This design was run with a modified .lib file in place of the original IHP SG13G2 PDK's. Gate delays, capacitances and power were changed (see the excerpt below), so these are not the results of the original IHP SG13G2. The PDK's .lef, .gds and wire RC files are unchanged.

`src/rtl/mult_div_unit.sv`:
```
// Iterative signed multiply/divide unit: radix-2 Booth multiply, restoring divide on
// magnitudes with a final sign-fix step. Results are held in the Hi/Lo registers.
module mult_div_unit #(
    parameter int WIDTH = 32
) (
    input  logic             clk,
    input  logic             reset,
    input  logic             start,
    input  logic [1:0]       op,
    input  logic [WIDTH-1:0] a,
    input  logic [WIDTH-1:0] b,
    output logic [WIDTH-1:0] hi,
    output logic [WIDTH-1:0] lo,
    output logic             busy,
    output logic             done,
    output logic             div_zero,
    output logic [2:0]       state_dbg
);
    // Handshake: start is accepted only in IDLE, outside the done cycle, with op MULT or
    // DIV; a/b are captured on that edge. done pulses once, hi/lo/div_zero valid from then.
    typedef enum logic [2:0] {
        IDLE     = 3'd0,
        MULT_RUN = 3'd1,
        DIV_RUN  = 3'd2,
        DIV_FIX  = 3'd3,
        FINISH   = 3'd4
    } state_t;

    typedef enum logic [1:0] {
        SEL_NONE = 2'd0,
        SEL_MULT = 2'd1,
        SEL_DIV  = 2'd2
    } sel_t;

    localparam logic [1:0]       OP_MULT  = 2'b01;
    localparam logic [1:0]       OP_DIV   = 2'b10;
    localparam int               CW       = $clog2(WIDTH) + 1;
    localparam logic [CW-1:0]    CNT_ONE  = CW'(1);
    localparam logic [CW-1:0]    CNT_LAST = CW'(WIDTH - 1);
    localparam logic [WIDTH-1:0] ONE      = WIDTH'(1);

    state_t               state_q, state_d;
    sel_t                 sel_q, sel_d;
    logic [CW-1:0]        cnt_q, cnt_d;
    logic [2*WIDTH:0]     p_q, p_d;
    logic [WIDTH-1:0]     m_q, m_d;
    logic [WIDTH-1:0]     rem_q, rem_d;
    logic [WIDTH-1:0]     quot_q, quot_d;
    logic [WIDTH-1:0]     dvs_q, dvs_d;
    logic                 sq_q, sq_d;
    logic                 sr_q, sr_d;
    logic [WIDTH-1:0]     hi_q, hi_d;
    logic [WIDTH-1:0]     lo_q, lo_d;
    logic                 dz_q, dz_d;
    logic                 done_q, done_d;

    logic                 accept;
    logic [WIDTH-1:0]     a_mag, b_mag;
    logic [WIDTH:0]       upper_ext, m_ext, booth_sum;
    logic [WIDTH:0]       rem_sh, trial;

    assign accept = (state_q == IDLE) && start && !done_q && ((op == OP_MULT) || (op == OP_DIV));

    // Magnitudes as unsigned values, so the most negative operand maps to 2^(WIDTH-1).
    assign a_mag = a[WIDTH-1] ? (~a + ONE) : a;
    assign b_mag = b[WIDTH-1] ? (~b + ONE) : b;

    // Booth step runs on WIDTH+1 bits so a most-negative multiplicand cannot overflow.
    assign upper_ext = {p_q[2*WIDTH], p_q[2*WIDTH:WIDTH+1]};
    assign m_ext     = {m_q[WIDTH-1], m_q};

    always_comb begin
        case (p_q[1:0])
            2'b01:   booth_sum = upper_ext + m_ext;
            2'b10:   booth_sum = upper_ext - m_ext;
            default: booth_sum = upper_ext;
        endcase
    end

    assign rem_sh = {rem_q, quot_q[WIDTH-1]};
    assign trial  = rem_sh - {1'b0, dvs_q};

    always_ff @(posedge clk) begin
        if (reset) state_q <= IDLE;
        else       state_q <= state_d;
    end

    always_comb begin
        state_d = state_q;
        case (state_q)
            IDLE: begin
                if (accept) begin
                    if (op == OP_MULT)   state_d = MULT_RUN;
                    else if (b == '0)    state_d = FINISH;
                    else                 state_d = DIV_RUN;
                end
            end
            MULT_RUN: if (cnt_q == CNT_LAST) state_d = FINISH;
            DIV_RUN:  if (cnt_q == CNT_LAST) state_d = DIV_FIX;
            DIV_FIX:  state_d = FINISH;
            FINISH:   state_d = IDLE;
            default:  state_d = IDLE;
        endcase
    end

    always_comb begin
        sel_d  = sel_q;
        cnt_d  = cnt_q;
        p_d    = p_q;
        m_d    = m_q;
        rem_d  = rem_q;
        quot_d = quot_q;
        dvs_d  = dvs_q;
        sq_d   = sq_q;
        sr_d   = sr_q;
        hi_d   = hi_q;
        lo_d   = lo_q;
        dz_d   = dz_q;
        done_d = (state_q == FINISH);
        case (state_q)
            IDLE: begin
                if (accept) begin
                    cnt_d = '0;
                    dz_d  = 1'b0;
                    if (op == OP_MULT) begin
                        p_d   = {{WIDTH{1'b0}}, b, 1'b0};
                        m_d   = a;
                        sel_d = SEL_MULT;
                    end else if (b == '0) begin
                        dz_d  = 1'b1;
                        sel_d = SEL_NONE;
                    end else begin
                        sq_d   = a[WIDTH-1] ^ b[WIDTH-1];
                        sr_d   = a[WIDTH-1];
                        rem_d  = '0;
                        quot_d = a_mag;
                        dvs_d  = b_mag;
                        sel_d  = SEL_DIV;
                    end
                end
            end
            MULT_RUN: begin
                p_d   = {booth_sum, p_q[WIDTH:1]};
                cnt_d = cnt_q + CNT_ONE;
            end
            DIV_RUN: begin
                cnt_d = cnt_q + CNT_ONE;
                if (!trial[WIDTH]) begin
                    rem_d  = trial[WIDTH-1:0];
                    quot_d = {quot_q[WIDTH-2:0], 1'b1};
                end else begin
                    rem_d  = rem_sh[WIDTH-1:0];
                    quot_d = {quot_q[WIDTH-2:0], 1'b0};
                end
            end
            DIV_FIX: begin
                quot_d = sq_q ? (~quot_q + ONE) : quot_q;
                rem_d  = sr_q ? (~rem_q + ONE) : rem_q;
            end
            FINISH: begin
                if (sel_q == SEL_MULT) begin
                    hi_d = p_q[2*WIDTH:WIDTH+1];
                    lo_d = p_q[WIDTH:1];
                end else if (sel_q == SEL_DIV) begin
                    hi_d = rem_q;
                    lo_d = quot_q;
                end
            end
            default: ;
        endcase
    end

    always_ff @(posedge clk) begin
        if (reset) begin
            sel_q  <= SEL_NONE;
            cnt_q  <= '0;
            p_q    <= '0;
            m_q    <= '0;
            rem_q  <= '0;
            quot_q <= '0;
            dvs_q  <= '0;
            sq_q   <= 1'b0;
            sr_q   <= 1'b0;
            hi_q   <= '0;
            lo_q   <= '0;
            dz_q   <= 1'b0;
            done_q <= 1'b0;
        end else begin
            sel_q  <= sel_d;
            cnt_q  <= cnt_d;
            p_q    <= p_d;
            m_q    <= m_d;
            rem_q  <= rem_d;
            quot_q <= quot_d;
            dvs_q  <= dvs_d;
            sq_q   <= sq_d;
            sr_q   <= sr_d;
            hi_q   <= hi_d;
            lo_q   <= lo_d;
            dz_q   <= dz_d;
            done_q <= done_d;
        end
    end

    always_comb begin
        busy      = (state_q == MULT_RUN) || (state_q == DIV_RUN) || (state_q == DIV_FIX);
        done      = done_q;
        hi        = hi_q;
        lo        = lo_q;
        div_zero  = dz_q;
        state_dbg = state_q;
    end

endmodule

```
`config.mk`:
```
export PLATFORM = ihp-sg13g2
export DESIGN_NAME = mult_div_unit
export DESIGN_NICKNAME = d
export VERILOG_FILES = /design/src/rtl/mult_div_unit.sv
export SDC_FILE = /design/constraint.sdc
export NUM_CORES = 1
export LEC_CHECK = 0
export ABC_AREA = 1
export BUFFER_PORTS_ARGS = -buffer_cell sg13g2_buf_4
export CORE_ASPECT_RATIO = 0.75
export CORE_UTILIZATION = 41
export DETAILED_ROUTE_END_ITERATION = 6
export GPL_ROUTABILITY_DRIVEN = 0
export LIB_FILES = /design/modified/sg13g2_stdcell_typ_1p20V_25C.lib
export RECOVER_POWER = 25
export SYNTH_ARGS = -nofsm -noshare
export SYNTH_HDL_FRONTEND = slang
export SYNTH_SLANG_ARGS = --single-unit
export TNS_END_PERCENT = 10
```
`constraint.sdc`:
```
create_clock -name clk -period 4.2 [get_ports clk]
set_input_delay 0 -clock clk [delete_from_list [all_inputs] [get_ports clk]]
set_output_delay 0 -clock clk [all_outputs]
set_load 0.01 [all_outputs]
```
`ihp-sg13g2_excerpts/config.mk`:
```
# Some lines of ihp-sg13g2/config.mk
# A value set with ?= is a default, which the design's own settings replace.
export DONT_USE_CELLS += \
sg13g2_lgcp_1 \
sg13g2_sighold \
sg13g2_slgcp_1 \
sg13g2_dfrbp_2
export CORE_MARGIN ?= 17.5
export PLACE_DENSITY ?= 0.65
export MIN_ROUTING_LAYER    ?= Metal2
export MAX_ROUTING_LAYER    ?= Metal5
```
`ihp-sg13g2_excerpts/tech.lef`:
```
# Some lines of ihp-sg13g2/lef/sg13g2_tech.lef
LAYER Metal1
  TYPE ROUTING ;
  DIRECTION HORIZONTAL ;
  PITCH 0.42 ;
  WIDTH 0.16 ;
END Metal1
LAYER Metal2
  TYPE ROUTING ;
  DIRECTION VERTICAL ;
  PITCH 0.48 ;
  WIDTH 0.20 ;
END Metal2
LAYER Metal3
  TYPE ROUTING ;
  DIRECTION HORIZONTAL ;
  PITCH 0.42 ;
  WIDTH 0.20 ;
END Metal3
LAYER Metal4
  TYPE ROUTING ;
  DIRECTION VERTICAL ;
  PITCH 0.48 ;
  WIDTH 0.20 ;
END Metal4
LAYER Metal5
  TYPE ROUTING ;
  DIRECTION HORIZONTAL ;
  PITCH 0.42 ;
  WIDTH 0.20 ;
END Metal5
# Some lines of ihp-sg13g2/lef/sg13g2_stdcell.lef
SITE CoreSite
  CLASS CORE ;
  SIZE 0.48 BY 3.78 ;
END CoreSite
```
`ihp-sg13g2_excerpts/setRC.tcl`:
```
# Some lines of ihp-sg13g2/setRC.tcl
# Resistance in kohm and capacitance in pF, per um of wire. Final timing uses extracted values instead.
set_layer_rc -layer Metal2 -resistance 2.53519E-03 -capacitance 1.69121E-04
set_layer_rc -layer Metal3 -resistance 1.54329E-03 -capacitance 1.82832E-04
set_layer_rc -layer Metal4 -resistance 6.31424E-04 -capacitance 1.66454E-04
set_layer_rc -layer Metal5 -resistance 6.84051E-04 -capacitance 8.57431E-05
set_wire_rc -signal -resistance 2.07259E-03 -capacitance 1.73072E-04
set_wire_rc -clock -resistance 2.48603E-03 -capacitance 1.44812E-04
```
`ihp-sg13g2_excerpts/modified/cells.lib`:
```
/* Modified .lib (not the original IHP SG13G2 values) */
/* An excerpt, not the whole library; the values are the modified ones that the flow read. It holds,
   for a selection of cell families, the type with the most total area after synthesis of run 1.
   Some cells of the worst setup path after layout of run 1 are included. Some of that path's arcs
   have their delay table, with only the index points near the path's slews and loads. Where several
   tables fit an arc's edges, the slowest sets its delay; tables that set no delay on this path are
   left out. Further tables are examples, with their first few index points only. Other cells,
   attributes and tables are omitted. */
/* /design/modified/sg13g2_stdcell_typ_1p20V_25C.lib (modified) */
library (sg13g2_stdcell_typ_1p20V_25C) {
  delay_model : table_lookup;
  capacitive_load_unit (1,pf);
  leakage_power_unit : "1pW";
  time_unit : "1ns";
  voltage_unit : "1V";
  nom_voltage : 1.2;
  power_lut_template (POWER_7x7ds1) {
    variable_1 : input_transition_time;
    variable_2 : total_output_net_capacitance;
  }
  lu_table_template (TIMING_DELAY_7x7ds1) {
    variable_1 : input_net_transition;
    variable_2 : total_output_net_capacitance;
  }
  power_lut_template (passive_POWER_7x1ds1) {
    variable_1 : input_transition_time;
  }
  cell (sg13g2_a21oi_1) {
    area : 9.072;
    cell_leakage_power : 170.571;
    pin (Y) {
      direction : "output";
      function : "!((A1*A2)+B1)";
      internal_power () {
        related_pin : "B1";
        rise_power (POWER_7x7ds1) {
          index_1 ("0.0186, 0.0966, 0.174");
          index_2 ("0.001, 0.0234");
          values ( \
            "0.00319693, 0.00383479", \
            "0.00311219, 0.00348001", \
            "0.00333172, 0.00337089" \
          );
        }
      }
    }
    pin (A1) {
      direction : "input";
      capacitance : 0.00259197;
      rise_capacitance : 0.00256789;
      fall_capacitance : 0.00261605;
    }
    pin (A2) {
      direction : "input";
      capacitance : 0.00262256;
      rise_capacitance : 0.00266241;
      fall_capacitance : 0.00258272;
    }
    pin (B1) {
      direction : "input";
      capacitance : 0.00247533;
      rise_capacitance : 0.00253597;
      fall_capacitance : 0.0024147;
    }
  }
  cell (sg13g2_a21oi_2) {
    area : 14.5152;
    pin (Y) {
      direction : "output";
      function : "!((A1*A2)+B1)";
      timing () {
        related_pin : "A2";
        timing_sense : negative_unate;
        timing_type : combinational;
        cell_fall (TIMING_DELAY_7x7ds1) {
          index_1 ("0.0186, 0.0966");
          index_2 ("0.001, 0.0468");
          values ( \
            "0.0350236, 0.118615", \
            "0.0590824, 0.150768" \
          );
        }
      }
    }
    pin (A1) {
      direction : "input";
      capacitance : 0.00499921;
      rise_capacitance : 0.00495197;
      fall_capacitance : 0.00504645;
    }
    pin (A2) {
      direction : "input";
      capacitance : 0.00522904;
      rise_capacitance : 0.00530737;
      fall_capacitance : 0.00515071;
    }
    pin (B1) {
      direction : "input";
      capacitance : 0.00485049;
      rise_capacitance : 0.00497222;
      fall_capacitance : 0.00472876;
    }
  }
  cell (sg13g2_and2_1) {
    area : 9.072;
    cell_leakage_power : 199.535;
    pin (X) {
      direction : "output";
      function : "(A*B)";
      timing () {
        related_pin : "A";
        timing_sense : positive_unate;
        timing_type : combinational;
        cell_rise (TIMING_DELAY_7x7ds1) {
          index_1 ("0.0186, 0.0966");
          index_2 ("0.001, 0.0234");
          values ( \
            "0.08022, 0.163449", \
            "0.11917, 0.203576" \
          );
        }
      }
    }
    pin (A) {
      direction : "input";
      capacitance : 0.00269511;
      rise_capacitance : 0.00269703;
      fall_capacitance : 0.00269318;
    }
    pin (B) {
      direction : "input";
      capacitance : 0.00268829;
      rise_capacitance : 0.00274487;
      fall_capacitance : 0.0026317;
    }
  }
  cell (sg13g2_buf_1) {
    area : 7.2576;
    cell_leakage_power : 105.904;
    pin (X) {
      direction : "output";
      function : "A";
      timing () {
        related_pin : "A";
        timing_sense : positive_unate;
        timing_type : combinational;
        cell_fall (TIMING_DELAY_7x7ds1) {
          index_1 ("0.0186, 0.0966");
          index_2 ("0.001, 0.0234");
          values ( \
            "0.0521713, 0.106812", \
            "0.0846265, 0.140715" \
          );
        }
      }
    }
    pin (A) {
      direction : "input";
      capacitance : 0.00203705;
      rise_capacitance : 0.00206346;
      fall_capacitance : 0.00201065;
    }
  }
  cell (sg13g2_dfrbpq_1) {
    area : 48.9888;
    cell_leakage_power : 1021.03;
    pin (Q) {
      direction : "output";
      function : "IQ";
      timing () {
        related_pin : "CLK";
        timing_sense : non_unate;
        timing_type : rising_edge;
        cell_fall (TIMING_DELAY_7x7ds1) {
          index_1 ("0.0186, 0.0966");
          index_2 ("0.001, 0.0234");
          values ( \
            "0.199028, 0.269762", \
            "0.247543, 0.31844" \
          );
        }
      }
    }
    pin (CLK) {
      direction : "input";
      capacitance : 0.00296356;
      rise_capacitance : 0.0031772;
      fall_capacitance : 0.0027143;
      internal_power () {
        rise_power (passive_POWER_7x1ds1) {
          index_1 ("0.0186, 0.0966");
          values ( \
            "0.0125934, 0.012153" \
          );
        }
      }
    }
    pin (D) {
      direction : "input";
      capacitance : 0.00151899;
      rise_capacitance : 0.0015082;
      fall_capacitance : 0.0015298;
    }
    pin (RESET_B) {
      direction : "input";
      capacitance : 0.00544273;
      rise_capacitance : 0.00545335;
      fall_capacitance : 0.00543387;
    }
    ff (IQ,IQN) {
      clear : "RESET_B'";
      clocked_on : "CLK";
      next_state : "D";
    }
  }
  cell (sg13g2_inv_1) {
    area : 5.4432;
    cell_leakage_power : 80.0141;
    pin (Y) {
      direction : "output";
      function : "!(A)";
    }
    pin (A) {
      direction : "input";
      capacitance : 0.00364166;
      rise_capacitance : 0.00370738;
      fall_capacitance : 0.00357595;
    }
  }
  cell (sg13g2_inv_4) {
    area : 10.8864;
    pin (Y) {
      direction : "output";
      function : "!(A)";
      timing () {
        related_pin : "A";
        timing_sense : negative_unate;
        timing_type : combinational;
        cell_fall (TIMING_DELAY_7x7ds1) {
          index_1 ("0.0966, 0.174");
          index_2 ("0.001, 0.0936");
          values ( \
            "0.0476506, 0.175339", \
            "0.0595015, 0.225924" \
          );
        }
      }
    }
    pin (A) {
      direction : "input";
      capacitance : 0.0142508;
      rise_capacitance : 0.0145063;
      fall_capacitance : 0.0139951;
    }
  }
  cell (sg13g2_mux2_1) {
    area : 18.144;
    cell_leakage_power : 403.996;
    pin (X) {
      direction : "output";
      function : "(!S*A0)+(S*A1)";
      timing () {
        related_pin : "A0";
        timing_sense : positive_unate;
        timing_type : combinational;
        cell_rise (TIMING_DELAY_7x7ds1) {
          index_1 ("0.0186, 0.0966, 0.174");
          index_2 ("0.001, 0.0234");
          values ( \
            "0.0653205, 0.123709", \
            "0.0946831, 0.153347", \
            "0.114664, 0.174066" \
          );
        }
      }
    }
    pin (A0) {
      direction : "input";
      capacitance : 0.00275274;
      rise_capacitance : 0.00279478;
      fall_capacitance : 0.0027107;
    }
    pin (A1) {
      direction : "input";
      capacitance : 0.00285576;
      rise_capacitance : 0.00289763;
      fall_capacitance : 0.0028139;
    }
    pin (S) {
      direction : "input";
      capacitance : 0.00499981;
      rise_capacitance : 0.00504562;
      fall_capacitance : 0.00495399;
    }
  }
  cell (sg13g2_nand2_1) {
    area : 7.2576;
    cell_leakage_power : 129.181;
    pin (Y) {
      direction : "output";
      function : "!(A*B)";
    }
    pin (A) {
      direction : "input";
      capacitance : 0.0026262;
      rise_capacitance : 0.00266415;
      fall_capacitance : 0.00258824;
    }
    pin (B) {
      direction : "input";
      capacitance : 0.00271009;
      rise_capacitance : 0.00281739;
      fall_capacitance : 0.00260278;
    }
  }
  cell (sg13g2_nand2_2) {
    area : 10.8864;
    pin (Y) {
      direction : "output";
      function : "!(A*B)";
      timing () {
        related_pin : "A";
        timing_sense : negative_unate;
        timing_type : combinational;
        cell_fall (TIMING_DELAY_7x7ds1) {
          index_1 ("0.0186, 0.0966, 0.174");
          index_2 ("0.001, 0.0468");
          values ( \
            "0.0305349, 0.141336", \
            "0.0535306, 0.186874", \
            "0.0665053, 0.226427" \
          );
        }
      }
    }
    pin (A) {
      direction : "input";
      capacitance : 0.00508837;
      rise_capacitance : 0.00517264;
      fall_capacitance : 0.00500412;
    }
    pin (B) {
      direction : "input";
      capacitance : 0.00519895;
      rise_capacitance : 0.0054166;
      fall_capacitance : 0.00498129;
    }
  }
  cell (sg13g2_nor2_1) {
    area : 7.2576;
    cell_leakage_power : 158.384;
    pin (Y) {
      direction : "output";
      function : "!(A+B)";
    }
    pin (A) {
      direction : "input";
      capacitance : 0.0040441;
      rise_capacitance : 0.0040062;
      fall_capacitance : 0.00408201;
    }
    pin (B) {
      direction : "input";
      capacitance : 0.00388235;
      rise_capacitance : 0.00398038;
      fall_capacitance : 0.0037843;
    }
  }
  cell (sg13g2_nor2_2) {
    area : 10.8864;
    pin (Y) {
      direction : "output";
      function : "!(A+B)";
      timing () {
        related_pin : "B";
        timing_sense : negative_unate;
        timing_type : combinational;
        cell_rise (TIMING_DELAY_7x7ds1) {
          index_1 ("0.0186, 0.0966, 0.174");
          index_2 ("0.001, 0.0234");
          values ( \
            "0.0323033, 0.10329", \
            "0.0536483, 0.138572", \
            "0.0646318, 0.168078" \
          );
        }
      }
    }
    pin (A) {
      direction : "input";
      capacitance : 0.00771842;
      rise_capacitance : 0.00765761;
      fall_capacitance : 0.00777922;
    }
    pin (B) {
      direction : "input";
      capacitance : 0.00745375;
      rise_capacitance : 0.00764899;
      fall_capacitance : 0.00725849;
    }
  }
  cell (sg13g2_o21ai_1) {
    area : 9.072;
    cell_leakage_power : 134.238;
    pin (Y) {
      direction : "output";
      function : "!((A1+A2)*B1)";
      timing () {
        related_pin : "A1";
        timing_sense : negative_unate;
        timing_type : combinational;
        cell_rise (TIMING_DELAY_7x7ds1) {
          index_1 ("0.0186, 0.0966, 0.174");
          index_2 ("0.001, 0.0234, 0.039");
          values ( \
            "0.0995938, 0.333204, 0.493166", \
            "0.142069, 0.381488, 0.541871", \
            "0.169687, 0.42281, 0.583781" \
          );
        }
      }
      internal_power () {
        related_pin : "B1";
        rise_power (POWER_7x7ds1) {
          index_1 ("0.0186, 0.0966");
          index_2 ("0.001, 0.0234, 0.039");
          values ( \
            "0.00315884, 0.00411675, 0.00410253", \
            "0.00287277, 0.00367651, 0.00374919" \
          );
        }
      }
    }
    pin (A1) {
      direction : "input";
      capacitance : 0.00380985;
      rise_capacitance : 0.00391452;
      fall_capacitance : 0.00370518;
    }
    pin (A2) {
      direction : "input";
      capacitance : 0.00377488;
      rise_capacitance : 0.00398612;
      fall_capacitance : 0.00356364;
    }
    pin (B1) {
      direction : "input";
      capacitance : 0.00362688;
      rise_capacitance : 0.00372857;
      fall_capacitance : 0.00352519;
    }
  }
  cell (sg13g2_or2_1) {
    area : 9.072;
    cell_leakage_power : 209.109;
    pin (X) {
      direction : "output";
      function : "(A+B)";
      timing () {
        related_pin : "A";
        timing_sense : positive_unate;
        timing_type : combinational;
        cell_rise (TIMING_DELAY_7x7ds1) {
          index_1 ("0.0186, 0.0966");
          index_2 ("0.001, 0.0234");
          values ( \
            "0.054112, 0.117447", \
            "0.0897892, 0.153627" \
          );
        }
      }
    }
    pin (A) {
      direction : "input";
      capacitance : 0.00212313;
      rise_capacitance : 0.002115;
      fall_capacitance : 0.00213124;
    }
    pin (B) {
      direction : "input";
      capacitance : 0.00197552;
      rise_capacitance : 0.00202011;
      fall_capacitance : 0.00193093;
    }
  }
  cell (sg13g2_tiehi) {
    area : 7.2576;
    cell_leakage_power : 117.874;
    pin (L_HI) {
      direction : "output";
      function : "1";
    }
  }
  cell (sg13g2_xnor2_1) {
    area : 14.5152;
    cell_leakage_power : 268.778;
    pin (Y) {
      direction : "output";
      function : "!(A^B)";
      timing () {
        related_pin : "B";
        timing_sense : positive_unate;
        timing_type : combinational;
        when : "A";
        cell_fall (TIMING_DELAY_7x7ds1) {
          index_1 ("0.0186, 0.0966, 0.174");
          index_2 ("0.001, 0.0234");
          values ( \
            "0.0920831, 0.208883", \
            "0.133066, 0.252955", \
            "0.159677, 0.281047" \
          );
        }
      }
    }
    pin (A) {
      direction : "input";
      capacitance : 0.00579044;
      rise_capacitance : 0.00582463;
      fall_capacitance : 0.00575626;
    }
    pin (B) {
      direction : "input";
      capacitance : 0.00524096;
      rise_capacitance : 0.0052629;
      fall_capacitance : 0.00521902;
    }
  }
}
```
Results with the modified .lib:
Word level (Yosys, flattened, before mapping)
Cells that the tools add are included.
- bitwise gates (word level): 7
- equality and inequality tests: 20
- reduce and logical (&&, ||, !) cells: 24
- mux-type cells: 34
- add/sub/neg operators: 8
- operators by type and width (operator ; count):
    32-bit 2-to-1 mux ; 15
    32-bit one-hot mux with 3 select lines ; 2
    65-bit 2-to-1 mux ; 2
    65-bit one-hot mux with 2 select lines ; 1
    32-bit by 1-bit adder with 32-bit output, second input constant ; 4
    32-bit inverter ; 4
    33-bit one-hot mux with 2 select lines ; 1
    32-bit by 32-bit adder with 33-bit output ; 1
    32-bit by 32-bit subtractor with 33-bit output ; 1
    33-bit by 32-bit subtractor with 33-bit output ; 1
    32-bit zero test ; 1
    3-bit 2-to-1 mux ; 5
    2-bit != test, second input constant ; 7
    3-bit one-hot mux with 4 select lines ; 1
    6-bit one-hot mux with 2 select lines ; 1
    5-bit AND reduction ; 2
    3-bit AND reduction ; 3
    4-bit AND reduction ; 2
    6-bit by 1-bit adder with 6-bit output, second input constant ; 1
    2-bit by 1-bit equality test with 1-bit output, second input constant ; 3
    2-bit equality test, second input constant ; 3
    3-bit by 2-bit equality test with 1-bit output, second input constant ; 2
    6-bit by 5-bit equality test with 1-bit output, second input constant ; 1
    6-bit 2-to-1 mux ; 1
    16 further kinds ; 28
- word-level logic and storage cells: 108
- output and inout bits: 70
- register bits after elaboration: 272
- input port bits: 69

Longest topological paths before layout
Gate-level depths: netlist of run 1.
- depth in word-level cells: 7
- gate-level depth with buffers: 43
- depth with buffers taken out: 41

Least setup slack after synthesis of run 1
No wires, ideal clock.
- kind: reg-to-reg
- start: register rem_q[0]
- end: register rem_q[31]
- data required time: 4.039 ns
- period minus slack after synthesis: 3.575 ns
- data arrival time: 3.414 ns
- library setup time: 0.161 ns
- path buffers: 1
- path slack: 0.625 ns
- cell stages (with the launch flop): 41
- path through: dfrbpq_1 -> buf_16 -> nor2_2 -> nand2_2 -> nor2_2 -> inv_4 -> nor2_2 -> inv_4 -> nor2_2 -> inv_4 -> nor2_2 -> inv_4 -> nor2_2 -> inv_4 -> nor2_2 -> inv_4 -> nor2_2 -> nand2_2 -> [... 5 more ...] -> nand2_2 -> nor2_2 -> nand2_2 -> nor2_2 -> nand2_2 -> nor2_2 -> nand2_2 -> nor2_2 -> nand2_2 -> nor2_2 -> nand2_2 -> nor2_2 -> nand2_2 -> nor2_2 -> nand2_2 -> xnor2_1 -> a21oi_2 -> a21oi_2
- cells in the longest elaborated chain, start to end: 4
- elaborated cells between the ends (all ways): 6
- classes of those cells: add/sub: 2; mux: 3; bitwise: 1
- RTL lines (item ; RTL line ; text):
    start, declared ; 47 ; logic [WIDTH-1:0] rem_q, rem_d;
    start signal, assigned ; 193 ; rem_q <= rem_d;
    32-bit inverter ; 158 ; rem_d = sr_q ? (~rem_q + ONE) : rem_q;
    32-bit by 1-bit adder with 32-bit output ; 158 ;
    32-bit 2-to-1 mux ; 158 ;
    32-bit one-hot mux with 3 select lines * ; 120 ; case (state_q)
Every way passes the cells marked *; elsewhere a longest branch is shown, timed or not. The select of a mux whose other input is x is not followed.
A chain may end at the register's enable or synchronous reset.

Worst setup path after layout of run 1
Ends and elaborated chain as after synthesis.

The excerpt's cells in the synthesized netlist of run 1
- cells by type (library cell ; count ; area of all instances (um2)):
    dfrbpq_1 ; 272 ; 13325.0
    a21oi_1 ; 587 ; 5325.3
    o21ai_1 ; 279 ; 2531.1
    nor2_1 ; 336 ; 2438.6
    nand2_1 ; 261 ; 1894.2
    buf_1 ; 196 ; 1422.5
    inv_1 ; 225 ; 1224.7
    xnor2_1 ; 81 ; 1175.7
    nor2_2 ; 53 ; 577.0
    nand2_2 ; 22 ; 239.5
    a21oi_2 ; 7 ; 101.6
    inv_4 ; 9 ; 98.0
    or2_1 ; 7 ; 63.5
    and2_1 ; 5 ; 45.4
    mux2_1 ; 1 ; 18.1
    tiehi ; 1 ; 7.3
    other types (22) ; 377 ; 4830.9
    all cells ; 2719 ; 35318.2

Cell delays on the worst setup path of the routed design of run 1
With extracted wires. A load is pins plus wire; the timer also models wire resistance, so a delay can differ from the table's value at that load.
- kind: reg-to-reg
- launch clock arrival: 0.2652 ns
- arcs (library cell ; timing arc ; edges ; input wire delay (ns) ; slew at the input (ns) ; load (pF) ; arc delay (ns) ; output arrival (ns)):
    dfrbpq_1 ; CLK -> Q ; rise -> fall ; 0.0000 ; 0.0254 ; 0.0067 ; 0.2213 ; 0.4866
    buf_1 ; A -> X ; fall -> fall ; 0.0000 ; 0.0386 ; 0.0198 ; 0.1065 ; 0.5931
    nor2_2 ; B -> Y ; fall -> rise ; 0.0002 ; 0.0687 ; 0.0105 ; 0.0798 ; 0.6730
    nand2_2 ; B -> Y ; rise -> fall ; 0.0000 ; 0.0698 ; 0.0163 ; 0.0937 ; 0.7668
    nor2_2 ; B -> Y ; fall -> rise ; 0.0002 ; 0.0684 ; 0.0192 ; 0.1106 ; 0.8776
    inv_4 ; A -> Y ; rise -> fall ; 0.0001 ; 0.1103 ; 0.0120 ; 0.0657 ; 0.9434
    nor2_2 ; B -> Y ; fall -> rise ; 0.0001 ; 0.0440 ; 0.0196 ; 0.1017 ; 1.0452
    inv_4 ; A -> Y ; rise -> fall ; 0.0001 ; 0.1084 ; 0.0115 ; 0.0646 ; 1.1099
    nor2_2 ; B -> Y ; fall -> rise ; 0.0000 ; 0.0431 ; 0.0203 ; 0.1039 ; 1.2139
    inv_4 ; A -> Y ; rise -> fall ; 0.0002 ; 0.1158 ; 0.0124 ; 0.0674 ; 1.2815
    nor2_2 ; B -> Y ; fall -> rise ; 0.0001 ; 0.0454 ; 0.0213 ; 0.1082 ; 1.3898
    inv_4 ; A -> Y ; rise -> fall ; 0.0003 ; 0.1172 ; 0.0112 ; 0.0659 ; 1.4560
    [... 17 more ...] ; n/a ; n/a ; n/a ; n/a ; n/a ; n/a ; n/a
    nand2_2 ; A -> Y ; rise -> fall ; 0.0002 ; 0.0976 ; 0.0159 ; 0.0972 ; 3.0949
    nor2_2 ; B -> Y ; fall -> rise ; 0.0002 ; 0.0797 ; 0.0147 ; 0.0992 ; 3.1943
    nand2_2 ; A -> Y ; rise -> fall ; 0.0002 ; 0.0928 ; 0.0118 ; 0.0837 ; 3.2782
    nor2_2 ; B -> Y ; fall -> rise ; 0.0001 ; 0.0638 ; 0.0157 ; 0.0964 ; 3.3746
    nand2_2 ; A -> Y ; rise -> fall ; 0.0001 ; 0.0989 ; 0.0131 ; 0.0893 ; 3.4641
    nor2_2 ; B -> Y ; fall -> rise ; 0.0001 ; 0.0676 ; 0.0147 ; 0.0944 ; 3.5586
    nand2_2 ; A -> Y ; rise -> fall ; 0.0001 ; 0.0943 ; 0.0145 ; 0.0918 ; 3.6506
    nor2_2 ; B -> Y ; fall -> rise ; 0.0001 ; 0.0708 ; 0.0109 ; 0.0821 ; 3.7328
    nand2_2 ; A -> Y ; rise -> fall ; 0.0001 ; 0.0751 ; 0.0102 ; 0.0727 ; 3.8056
    xnor2_1 ; B -> Y ; fall -> fall ; 0.0001 ; 0.0551 ; 0.0058 ; 0.1366 ; 3.9423
    a21oi_2 ; A1 -> Y ; fall -> rise ; 0.0000 ; 0.0746 ; 0.0070 ; 0.0679 ; 4.0102
    a21oi_2 ; A2 -> Y ; rise -> fall ; 0.0001 ; 0.0647 ; 0.0040 ; 0.0551 ; 4.0654
- data arrival time: 4.0654 ns
- data required time: 4.3024 ns
- path slack: 0.2370 ns

Results with the modified .lib:
==> reports/results.txt, run 1 <==
Run status: complete, no violations
Fmax: 252 MHz
DR vias: 18900
Metal2 wire length: 41300 microns
Hold_sp: b[0]
TritonCTS clock tree: built
Worst slew pin tran: 0.498 ns
Hold EP: dvs_q[1]$_SDFFE_PP0P_
Die height: 289 microns
Share of cells above drive strength 1: 8.89%
P per Cell Area: 333 nW/um^2
Clock insertion delay at the later pin of the skew report: 0.27 ns
Max VDD drop: 19.6 mV
Critical path type: reg2reg
Arrival @ worst endpoint: 4.07 ns
Worst Hold Class: in2reg
Reg2reg setup slack: 0.24 ns
CP max FO: 4
Worst-case reg-to-reg path depth: 40
Clk pwr share: 24.3%
Rows: 66
Mapped Area: 35300 sq um
Initial antenna violation count: 0
FF-to-FF Start: rem_q[0]$_SDFFE_PP0P_
CP max-delay cell: dfrbpq_1
Seq/Total Area, Yosys: 37.7%
Distinct cells, synth: 38
Fin. Hold Viols: 0
Clock sink total: 272
Port bufs: 138
Vias in the first global route: 18500
Nets: 3261
Vias per inst: 5.92
RSZ-0062 raised after global routing: true
Top cells by area, synth: dfrbpq_1 38%, a21oi_1 15%, o21ai_1 7.2%
Core area: 84400 sq um
H-tree levels: 3
Final Cycle Share: 94.4%
Internal: 0.00974 W
Initial DRC Count: 976
Max-Cap Viols: 0
WL Metal3: 37800 microns
Mapped Cells: 2719
Final setup violation count: 0
GR Overflow Total: 0
Cell count of the worst hold path: 4
DRC viols: 0
Detail Route Metal4 WL: 3270 microns
Largest area contributor in the netlist: dfrbpq_1
Reg power frac: 38.0%
Synth top area share: 37.7%
Routed WL: 82600 microns
Diode count: 0
Logic pwr share: 37.7%
Ports: 139
Worst path max stage delay: 0.22 ns
Final core occ: 48.6%
Switching pwr: 0.00392 W
Clock skew: 0.00705 ns
Pin count of the biggest net entering global routing: 9
Final Slew Violations: 0
End of the worst register-to-register path: rem_q[31]$_SDFFE_PP0P_
Area grow syn2layout: 16.1%
DP Wirelength: 67100 microns
WHS: 0.0433 ns
Synth Area per Inst: 13.0 sq um
Cts bufs inserted: 43
Final ANT Viol Nets: 0
Sw Share: 28.7%
Final min period: 3.96 ns
Routed len/inst: 25.8 microns
Root Driver: buf_16
Crit. End Element: register
DIE AREA: 108000 sq um
Max transition margin: 80.2%
Global-route usage over all layers: 9.66%
Worst path most repeated cell: nor2_2
Max-fanout violation count: 0
Reg clk slew, reported paths: 0.03 ns
CP required: 4.30 ns
Startpoint Class: register
Tap cells: 0
Yosys warns: 1
Die X: 374 microns
First-pass GRT wire length: 124000 microns
Synthesized flop and latch total: 272
Initial core utilization: 41.8%
First-pass DRT Iterations: 5
Leakage: 5610 nW
Clk buf depth: 3
[power groups by stage]
stage                     registers (W)  clock network (W)  logic, W
after floorplan                 0.00499                  0   0.00446
after global placement          0.00522                  0   0.00481
after detailed placement        0.00523                  0   0.00488
after CTS                       0.00520            0.00334   0.00495
after global routing            0.00525            0.00345   0.00562
final                           0.00520            0.00332   0.00515
[worst max-delay path, delay by kind of cell, from the launching register on]
kind / cells / cell delay (ns)
XOR/XNOR: 1 / 0.14
AO/OA/AOI/OAI: 2 / 0.13
flip-flops: 1 / 0.22
AND/OR/NAND/NOR: 30 / 2.80
buffers and inverters: 7 / 0.52
[per-layer routing]
| layer | share of wire (%) | global-route usage (%) | up-vias |
|---|---|---|---|
| Metal1 | - | - | 9792 |
| Metal2 | 50 | 22.2 | 8597 |
| Metal3 | 46 | 16.5 | 530 |
| Metal4 | 4.0 | 0.315 | 11 |
| Metal5 | 0.18 | 0 | - |
[kinds of logic (layout without fill, tap and decap cells)]
kind of cell	Yosys count	in the layout	share of synthesized area (%)
other cells	1	272	0.0205
xor+xnor	102	102	4.19
simple gates	883	883	20.5
mux	1	1	0.0514
buf+inv	523	729	12.7
compound gates	937	937	24.9
flops	272	272	37.7
[synth_stat cells]
| cell type | n |
|---|---|
| nor2b_1 | 60 |
| nor2b_2 | 1 |
| a22oi_1 | 23 |
| xnor2_1 | 81 |
| inv_16 | 1 |
| a21oi_1 | 587 |
| nand4_1 | 2 |
| buf_1 | 196 |
| dfrbpq_1 | 272 |
| tiehi | 1 |
| nor2_2 | 53 |
| nand3_1 | 53 |
| nand3b_1 | 4 |
| nor3_1 | 12 |
| buf_4 | 21 |
| nand2_1 | 261 |
| and2_1 | 5 |
| xor2_1 | 21 |
| a21oi_2 | 7 |
| a21o_1 | 8 |
| nor2_1 | 336 |
| inv_8 | 1 |
| inv_4 | 9 |
| a221oi_1 | 33 |
| nor4_1 | 2 |
| buf_2 | 17 |
| nor3_2 | 6 |
| buf_8 | 32 |
| nand2_2 | 22 |
| buf_16 | 8 |
| and3_1 | 3 |
| inv_2 | 13 |
| nand2b_1 | 40 |
| mux2_1 | 1 |
| or2_1 | 7 |
| o21ai_1 | 279 |
| nand2b_2 | 16 |
| inv_1 | 225 |
[registers in the layout (all words and copies together), names as in the netlist]
register	cells
cnt_q	6
div_zero	1
done	1
dvs_q	32
hi	32
lo	32
m_q	32
p_q	65
quot_q	32
rem_q	32
sel_q	2
sq_q	1
sr_q	1
state_dbg	3
[metrics by stage]
step	cells	cell area [sq um]	total power [W]	setup WS, ns	setup TNS (ns)
CTS	3165	40900	0.0135	0.0594	0
detailed placement	3069	37900	0.0101	0.0875	0
floorplan	2990	37300	0.00945	0.625	0
global route	3196	41000	0.0143	-0.0592	-0.206
finish	3196	41000	0.0137	0.237	0
global placement	3069	37900	0.0100	0.194	0
[layout by cell type, fill, tap and decap left out, types with 4 or more instances in the layout]
master and n:
dlygate4sd3_1 47, xor2_1 21, nor2_1 333, inv_4 9, a22oi_1 23, inv_2 15
or2_1 7, a21o_1 8, a21oi_2 9, xnor2_1 81, nand2b_1 39, buf_1 254
a21oi_1 585, buf_2 14, nor2b_1 60, nand2_1 256, nor3_1 11, nand2b_2 17
nand3b_1 4, o21ai_1 279, dlygate4sd2_1 41, and2_1 5, nor3_2 7, nand2_2 27
dfrbpq_1 269, tiehi 272, inv_1 223, buf_16 49, nand3_1 53, buf_4 74
nor2_2 56, a221oi_1 33
[how the worst max path moves through the flow]
stage,start,end,cells after the start
6_report,rem_q[0]$_SDFFE_PP0P_,rem_q[31]$_SDFFE_PP0P_,40
5_1_grt,m_q[2]$_SDFFE_PP0P_,p_q[63]$_SDFFE_PP0P_,35
4_1_cts,b[3],rem_q[21]$_SDFFE_PP0P_,35
3_5_place_dp,b[0],rem_q[20]$_SDFFE_PP0P_,35
3_3_place_gp,b[0],rem_q[27]$_SDFFE_PP0P_,35
2_1_floorplan,rem_q[0]$_SDFFE_PP0P_,rem_q[31]$_SDFFE_PP0P_,40
[what timing repair did]
item | in CTS | in global routing
setup endpoints to repair | 0 | 100
gates resized for setup | 0 | 27
hold buffers | 47 | 0
setup buffers | 0 | 31
hold endpoints to repair | 66 | 0
[final cells by class]
cell class | count | area, sq um
repair buffers | 431 | 4430
tie cells | 272 | 1970
inverters | 249 | 1470
fillers | 5117 | 43400
multi-input cells | 1923 | 17600
clock buffers | 49 | 2220
flip-flops and latches | 272 | 13300
(Power assumes the default switching activity.)
==> run 2: changes to the inputs <==
--- a/config.mk
+++ b/config.mk
@@ -8,11 +8,11 @@
 export ABC_AREA = 1
 export BUFFER_PORTS_ARGS = -buffer_cell sg13g2_buf_4
 export CORE_ASPECT_RATIO = 0.75
-export CORE_UTILIZATION = 41
+export CORE_UTILIZATION = 40
 export DETAILED_ROUTE_END_ITERATION = 6
 export GPL_ROUTABILITY_DRIVEN = 0
 export LIB_FILES = /design/modified/sg13g2_stdcell_typ_1p20V_25C.lib
-export RECOVER_POWER = 25
+export RECOVER_POWER = 100
 export SYNTH_ARGS = -nofsm -noshare
 export SYNTH_HDL_FRONTEND = slang
 export SYNTH_SLANG_ARGS = --single-unit
Results with the modified .lib:
==> run 2 against run 1 <==
Net effect: the run now ends with negative setup slack unresolved; non-clock buffer count increased by 61; design area increased by 1.1%; via count increased by 1.8%; sequential power about the same; global-route usage about the same; critical path type unchanged; critical endpoint is now rem_q[4]$_SDFFE_PP0P_; largest power group is now combinational cells.
==> reports/results.txt, run 2 (same netlist as run 1, synthesis figures left out) <==
Pin count of the biggest net entering global routing: 9 (unchanged)
Fin worst setup slack: -0.0785 ns (-0.315 ns)
Initial antenna violation count: 0 (unchanged)
Sequential Area: 13300 sq um (about the same)
GRT Metal3 Usage: 16.2% (-0.31 points)
Die height: 292 microns (+1.1%)
Initial core utilization: 40.7% (-1.1 points)
Hold_sp: a[3]
Routed len/inst: 26.0 microns (+0.71%)
RSZ-0062 raised after global routing: true
Area grow syn2layout: 17.4%
Ports: 139 (unchanged)
Fillers: 5262 (+2.8%)
Clock sink total: 272 (unchanged)
Clk buf depth: 3 (unchanged)
Share of cells above drive strength 1: 8.84% (-0.044 points)
Detail Route Metal4 WL: 4110 microns (+26%)
Final ANT Viol Nets: 0 (unchanged)
Worst path most repeated cell: buf_1
Initial DRC Count: 1116 (+14%)
Cts bufs inserted: 43 (unchanged)
CP max FO: 5 (+1)
Max-Cap Viols: 0 (unchanged)
Commonest non-fill, non-tap cells in the layout: 584 x a21oi_1, 329 x nor2_1, 320 x buf_1
Vias per inst: 5.92 (about the same)
Max VDD drop: 9.48 mV (-52%)
Max transition margin: 79.1% (-1.0 points)
CP required: 4.30 ns (about the same)
WL Metal3: 38400 microns (+1.6%)
Failing checks: negative setup slack
Leakage: 5860 nW (+4.3%)
Global-route usage over all layers: 9.64% (-0.012 points)
Clock insertion delay at the later pin of the skew report: 0.27 ns (about the same)
Place WS: 0.167 ns (+0.0795 ns)
Routed WL: 84700 microns (+2.6%)
Worst slew pin tran: 0.523 ns (+0.0257 ns)
Die X: 378 microns (+1.1%)
First-pass GRT wire length: 126000 microns (+1.3%)
Max-fanout violation count: 0 (unchanged)
Cell area after placement: 37900 sq um (about the same)
GR Overflow Total: 0 (unchanged)
Final min period: 4.28 ns (+0.315 ns)
Nets: 3322 (+1.9%)
CP max-delay cell: dfrbpq_2
Metal2 usage: 22.6% (+0.40 points)
H-tree levels: 3 (unchanged)
Top reg by flops: p_q
Worst Hold Class: in2reg
Port bufs: 138 (unchanged)
Crit. End Element: register
Startpoint Class: register
Multi-input gate area: 17600 sq um (about the same)
Final setup violation count: 1 (+1)
Root Driver: buf_16
Core area: 86800 sq um (+2.8%)
Busiest grt layer: Metal2
Vias in the first global route: 18700 (+0.91%)
TritonCTS clock tree: built
Grt Metal4 use: 0.325% (+0.010 points)
Fin. Hold Viols: 0 (unchanged)
Final Slew Violations: 0 (unchanged)
DIE AREA: 111000 sq um (+2.2%)
Run status: complete, but fails checks
Metal2 wire length: 42100 microns (+1.9%)
First-pass DRT Iterations: 5 (unchanged)
Launch point of the worst path: rem_q[0]$_SDFFE_PP0P_
P per Cell Area: 334 nW/um^2 (+0.16%)
Final Cycle Share: 102% (+7.5 points)
Fin area: 41500 sq um (+1.1%)
DR vias: 19300 (+1.8%)
Diode count: 0 (unchanged)
Max reg flops: 65 (unchanged)
Clock skew: 0.00867 ns (+0.00163 ns)
FF-to-FF Start: rem_q[0]$_SDFFE_PP0P_
Commonest non-fill, non-tap cell in the layout: a21oi_1
Fmax: 234 MHz (-7.4%)
Arrival @ worst endpoint: 4.38 ns (+0.31 ns)
Tap cells: 0 (unchanged)
Worst path max stage delay: 0.26 ns (+0.04 ns)
Critical path type: reg2reg
Rows: 67 (+1.5%)
Reg clk slew, reported paths: 0.02 ns (about the same)
DP Wirelength: 67800 microns (+0.96%)
DRC viols: 0 (unchanged)
==> run 2: metrics by stage <==
| step | hold WS, ns | std cells | utilization, % | power [W] | TNS, ns |
|---|---|---|---|---|---|
| after global routing | 0.0278 | 3257 | 47.8 | 0.0145 | -0.572 |
| after detailed placement | 0.218 | 3071 | 43.7 | 0.0101 | 0 |
| after CTS | 0.00536 | 3173 | 47.2 | 0.0135 | 0 |
| after global placement | 0.214 | 3071 | 43.7 | 0.0100 | 0 |
| after floorplan | 0.116 | 2990 | - | 0.00945 | 0 |
| final | 0.0521 | 3257 | 47.8 | 0.0138 | -0.0785 |
==> run 2: layer usage <==
| metal | vias up | share of wire (%) |
|---|---|---|
| Metal1 | 9905 | - |
| Metal2 | 8769 | 50 |
| Metal3 | 597 | 45 |
| Metal4 | 6 | 4.9 |
| Metal5 | - | 0.083 |
==> run 2: area by class of cell <==
cell class	instances	area share, %
Sequential cell	272	32.2
Timing Repair Buffer	492	11.7
Inverter	249	3.56
Tie cell	272	4.76
Clock buffer	49	5.36
Multi-Input combinational cell	1923	42.4
==> run 2: final timing paths <==
path	cells past startpoint	to	slack, ns
setup reg to reg	52	rem_q[4]$_SDFFE_PP0P_	-0.08
hold reg to reg	2	cnt_q[2]$_SDFFE_PP0P_	0.35
hold / removal	3	m_q[3]$_SDFFE_PP0P_	0.05
setup / recovery	52	rem_q[4]$_SDFFE_PP0P_	-0.08
==> run 2: what timing repair did <==
item	CTS	global route
hold buffers	53	0
setup buffers	0	84
setup endpoints to repair	0	101
hold endpoints to repair	64	0
resized for setup	0	37
==> run 2: report_power, final <==
part | total, W | switching (W) | internal (W)
Combinational | 0.00531 | 0.00278 | 0.00253
Clock | 0.00333 | 0.000844 | 0.00248
Sequential | 0.00521 | 0.000375 | 0.00483
==> run 2: critical path, delay by kind of cell (launching register included) <==
family	cells	cell delay [ns]
buffers and inverters	45	3.28
DFF	1	0.26
and+or+nand+nor	6	0.53
AOI/OAI and AO/OA	1	0.06
==> run 3: changes to the inputs <==
--- a/config.mk
+++ b/config.mk
@@ -8,11 +8,13 @@
 export ABC_AREA = 1
 export BUFFER_PORTS_ARGS = -buffer_cell sg13g2_buf_4
 export CORE_ASPECT_RATIO = 0.75
+export CORE_MARGIN = 18
 export CORE_UTILIZATION = 40
 export DETAILED_ROUTE_END_ITERATION = 6
 export GPL_ROUTABILITY_DRIVEN = 0
 export LIB_FILES = /design/modified/sg13g2_stdcell_typ_1p20V_25C.lib
 export RECOVER_POWER = 100
+export SKIP_LAST_GASP = 1
 export SYNTH_ARGS = -nofsm -noshare
 export SYNTH_HDL_FRONTEND = slang
 export SYNTH_SLANG_ARGS = --single-unit
Results with the modified .lib:
==> run 3 against run 2 <==
Net effect: the run now ends clean; first-iteration DRC count is 2.2% lower; critical path type unchanged; highest routed layer unchanged; count of clock-buffer cells in the layout did not move; clock skew shrank 0.0011 ns; power is 1.9% lower; sequential power about the same; non-clock buffer count fell by 53.
==> reports/results.txt, run 3 (same netlist as run 1, synthesis figures left out) <==
Sw Share: 28.8% (-0.11 points)
Clock sink total: 272 (unchanged)
Clk buf depth: 3 (unchanged)
Max transition margin: 76.3% (-2.8 points)
DP Wirelength: 67600 microns (-0.22%)
Rows: 67 (unchanged)
DIE AREA: 111000 sq um (+0.61%)
RSZ-0062 raised after global routing: true
Core area: 86800 sq um (unchanged)
Clock skew: 0.00757 ns (-0.00110 ns)
Tap cells: 0 (unchanged)
Commonest non-fill, non-tap cells in the layout: 584 x a21oi_1, 333 x nor2_1, 279 x o21ai_1
Initial core utilization: 40.7% (unchanged)
Cell area after placement: 37900 sq um (-0.15%)
Worst path most repeated cell: nor2_2
Nets: 3269 (-1.6%)
Leakage: 5890 nW (+0.64%)
Worst slew pin tran: 0.595 ns (+0.0714 ns)
Clock insertion delay at the later pin of the skew report: 0.26 ns (about the same)
Final min period: 3.92 ns (-0.355 ns)
First-pass DRT Iterations: 6 (+1)
Max VDD drop: 8.30 mV (-13%)
Sequential Area: 13300 sq um (about the same)
Top reg by flops: p_q
Vias in the first global route: 18800 (+0.64%)
Internal: 0.00966 W (-1.8%)
CP required: 4.30 ns (about the same)
Max reg flops: 65 (unchanged)
Final Cycle Share: 93.4% (-8.5 points)
Final Slew Violations: 0 (unchanged)
Switching pwr: 0.00391 W (-2.3%)
Cts bufs inserted: 43 (unchanged)
Max-Cap Viols: 0 (unchanged)
Worst path max stage delay: 0.27 ns (about the same)
Initial DRC Count: 1091 (-2.2%)
Ports: 139 (unchanged)
Run status: complete, no violations
Routed WL: 83500 microns (-1.5%)
Die X: 379 microns (+0.26%)
P per Cell Area: 331 nW/um^2 (-0.73%)
Arrival @ worst endpoint: 4.03 ns (-0.35 ns)
Routed len/inst: 26.1 microns (+0.16%)
Max-fanout violation count: 0 (unchanged)
Final ANT Viol Nets: 0 (unchanged)
Fillers: 5342 (+1.5%)
Top Family by Delay on Critical Path: simple AND/OR/NAND/NOR gates
Reg clk slew, reported paths: 0.02 ns (about the same)
Fin. Hold Viols: 0 (unchanged)
DR vias: 18900 (-2.0%)
Clk pwr share: 24.6% (+0.6 points)
Multi-input gate area: 17600 sq um (-0.19%)
Crit. End Element: register
Commonest non-fill, non-tap cell in the layout: a21oi_1
TritonCTS clock tree: built
Area grow syn2layout: 16.0%
GR Overflow Total: 0 (unchanged)
H-tree levels: 3 (unchanged)
First-pass GRT wire length: 126000 microns (about the same)
Reg2reg setup slack: 0.28 ns (+0.36 ns)
Worst Hold Class: in2reg
Reg power frac: 38.3% (+0.7 points)
Final setup violation count: 0 (-1)
Vias per inst: 5.90 (-0.34%)
Global-route usage over all layers: 9.56% (-0.083 points)
Initial antenna violation count: 0 (unchanged)
Critical path type: reg2reg
CP max-delay cell: dfrbpq_2
Fin area: 41000 sq um (-1.2%)
Diode count: 0 (unchanged)
Port bufs: 138 (unchanged)
WHS: 0.0470 ns (-0.00518 ns)
Pin count of the biggest net entering global routing: 9 (unchanged)
DRC viols: 0 (unchanged)
Startpoint Class: register
Fmax: 255 MHz (+9.1%)
CP max FO: 5 (unchanged)
Root Driver: buf_16
Share of cells above drive strength 1: 8.55% (-0.29 points)
Logic pwr share: 37.1% (-1.2 points)
Die height: 293 microns (+0.34%)
Final core occ: 47.2% (-0.56 points)
CP bufs+invs: 6 (-87%)
-- run 3: stage by stage --
stage	cells	setup WS (ns)	total power [W]	setup TNS, ns
2_1_floorplan	2990	0.625	0.00945	0
3_3_place_gp	3069	0.181	0.00996	0
3_5_place_dp	3069	-0.0490	0.0100	-0.204
4_1_cts	3167	0.171	0.0134	0
5_1_grt	3204	-0.0558	0.0142	-0.0896
6_report	3204	0.277	0.0136	0
-- run 3: what timing repair did --
action | 4_1_cts | 5_1_grt
hold buffers | 49 | 0
endpoints found under the setup margin | 0 | 73
resized for setup | 0 | 25
setup buffers | 0 | 37
hold endpoints to repair | 65 | 0
-- run 3: power by group through the flow --
stage                     Clock (W)  Sequential (W)  Combinational [W]
final                       0.00334         0.00521            0.00503
after floorplan                   0         0.00499            0.00446
after detailed placement          0         0.00524            0.00481
after global placement            0         0.00523            0.00473
after global routing        0.00346         0.00525            0.00552
after CTS                   0.00335         0.00520            0.00488
-- run 3: path summary, 6_finish.rpt --
check | from | end | depth (start not counted)
max reg2reg | rem_q[0]$_SDFFE_PP0P_ | rem_q[31]$_SDFFE_PP0P_ | 39
max | rem_q[0]$_SDFFE_PP0P_ | rem_q[31]$_SDFFE_PP0P_ | 39
min reg2reg | cnt_q[2]$_SDFFE_PP0P_ | cnt_q[2]$_SDFFE_PP0P_ | 2
min | b[1] | dvs_q[1]$_SDFFE_PP0P_ | 4
-- run 3: final cells by class --
| type | count | share of cell area, % |
|---|---|---|
| Clock buffer | 49 | 5.42 |
| Multi-Input combinational cell | 1923 | 42.8 |
| Sequential cell | 272 | 32.5 |
| Tie cell | 272 | 4.82 |
| Inverter | 249 | 3.60 |
| Timing Repair Buffer | 439 | 10.8 |
-- run 3: worst min-delay path: cells and delay by family --
kind	cells	cell delay [ns]
simple gates	1	0.04
compound gates	2	0.12
buf+inv	1	0.06
-- run 3: per-layer routing --
layer | track usage, % | up-vias | wire (microns)
Metal3 | 16.4 | 491 | 39000
Metal1 | - | 9798 | -
Metal4 | 0.366 | 11 | 3600
Metal5 | 0 | - | 33
Metal2 | 22.1 | 8599 | 40900
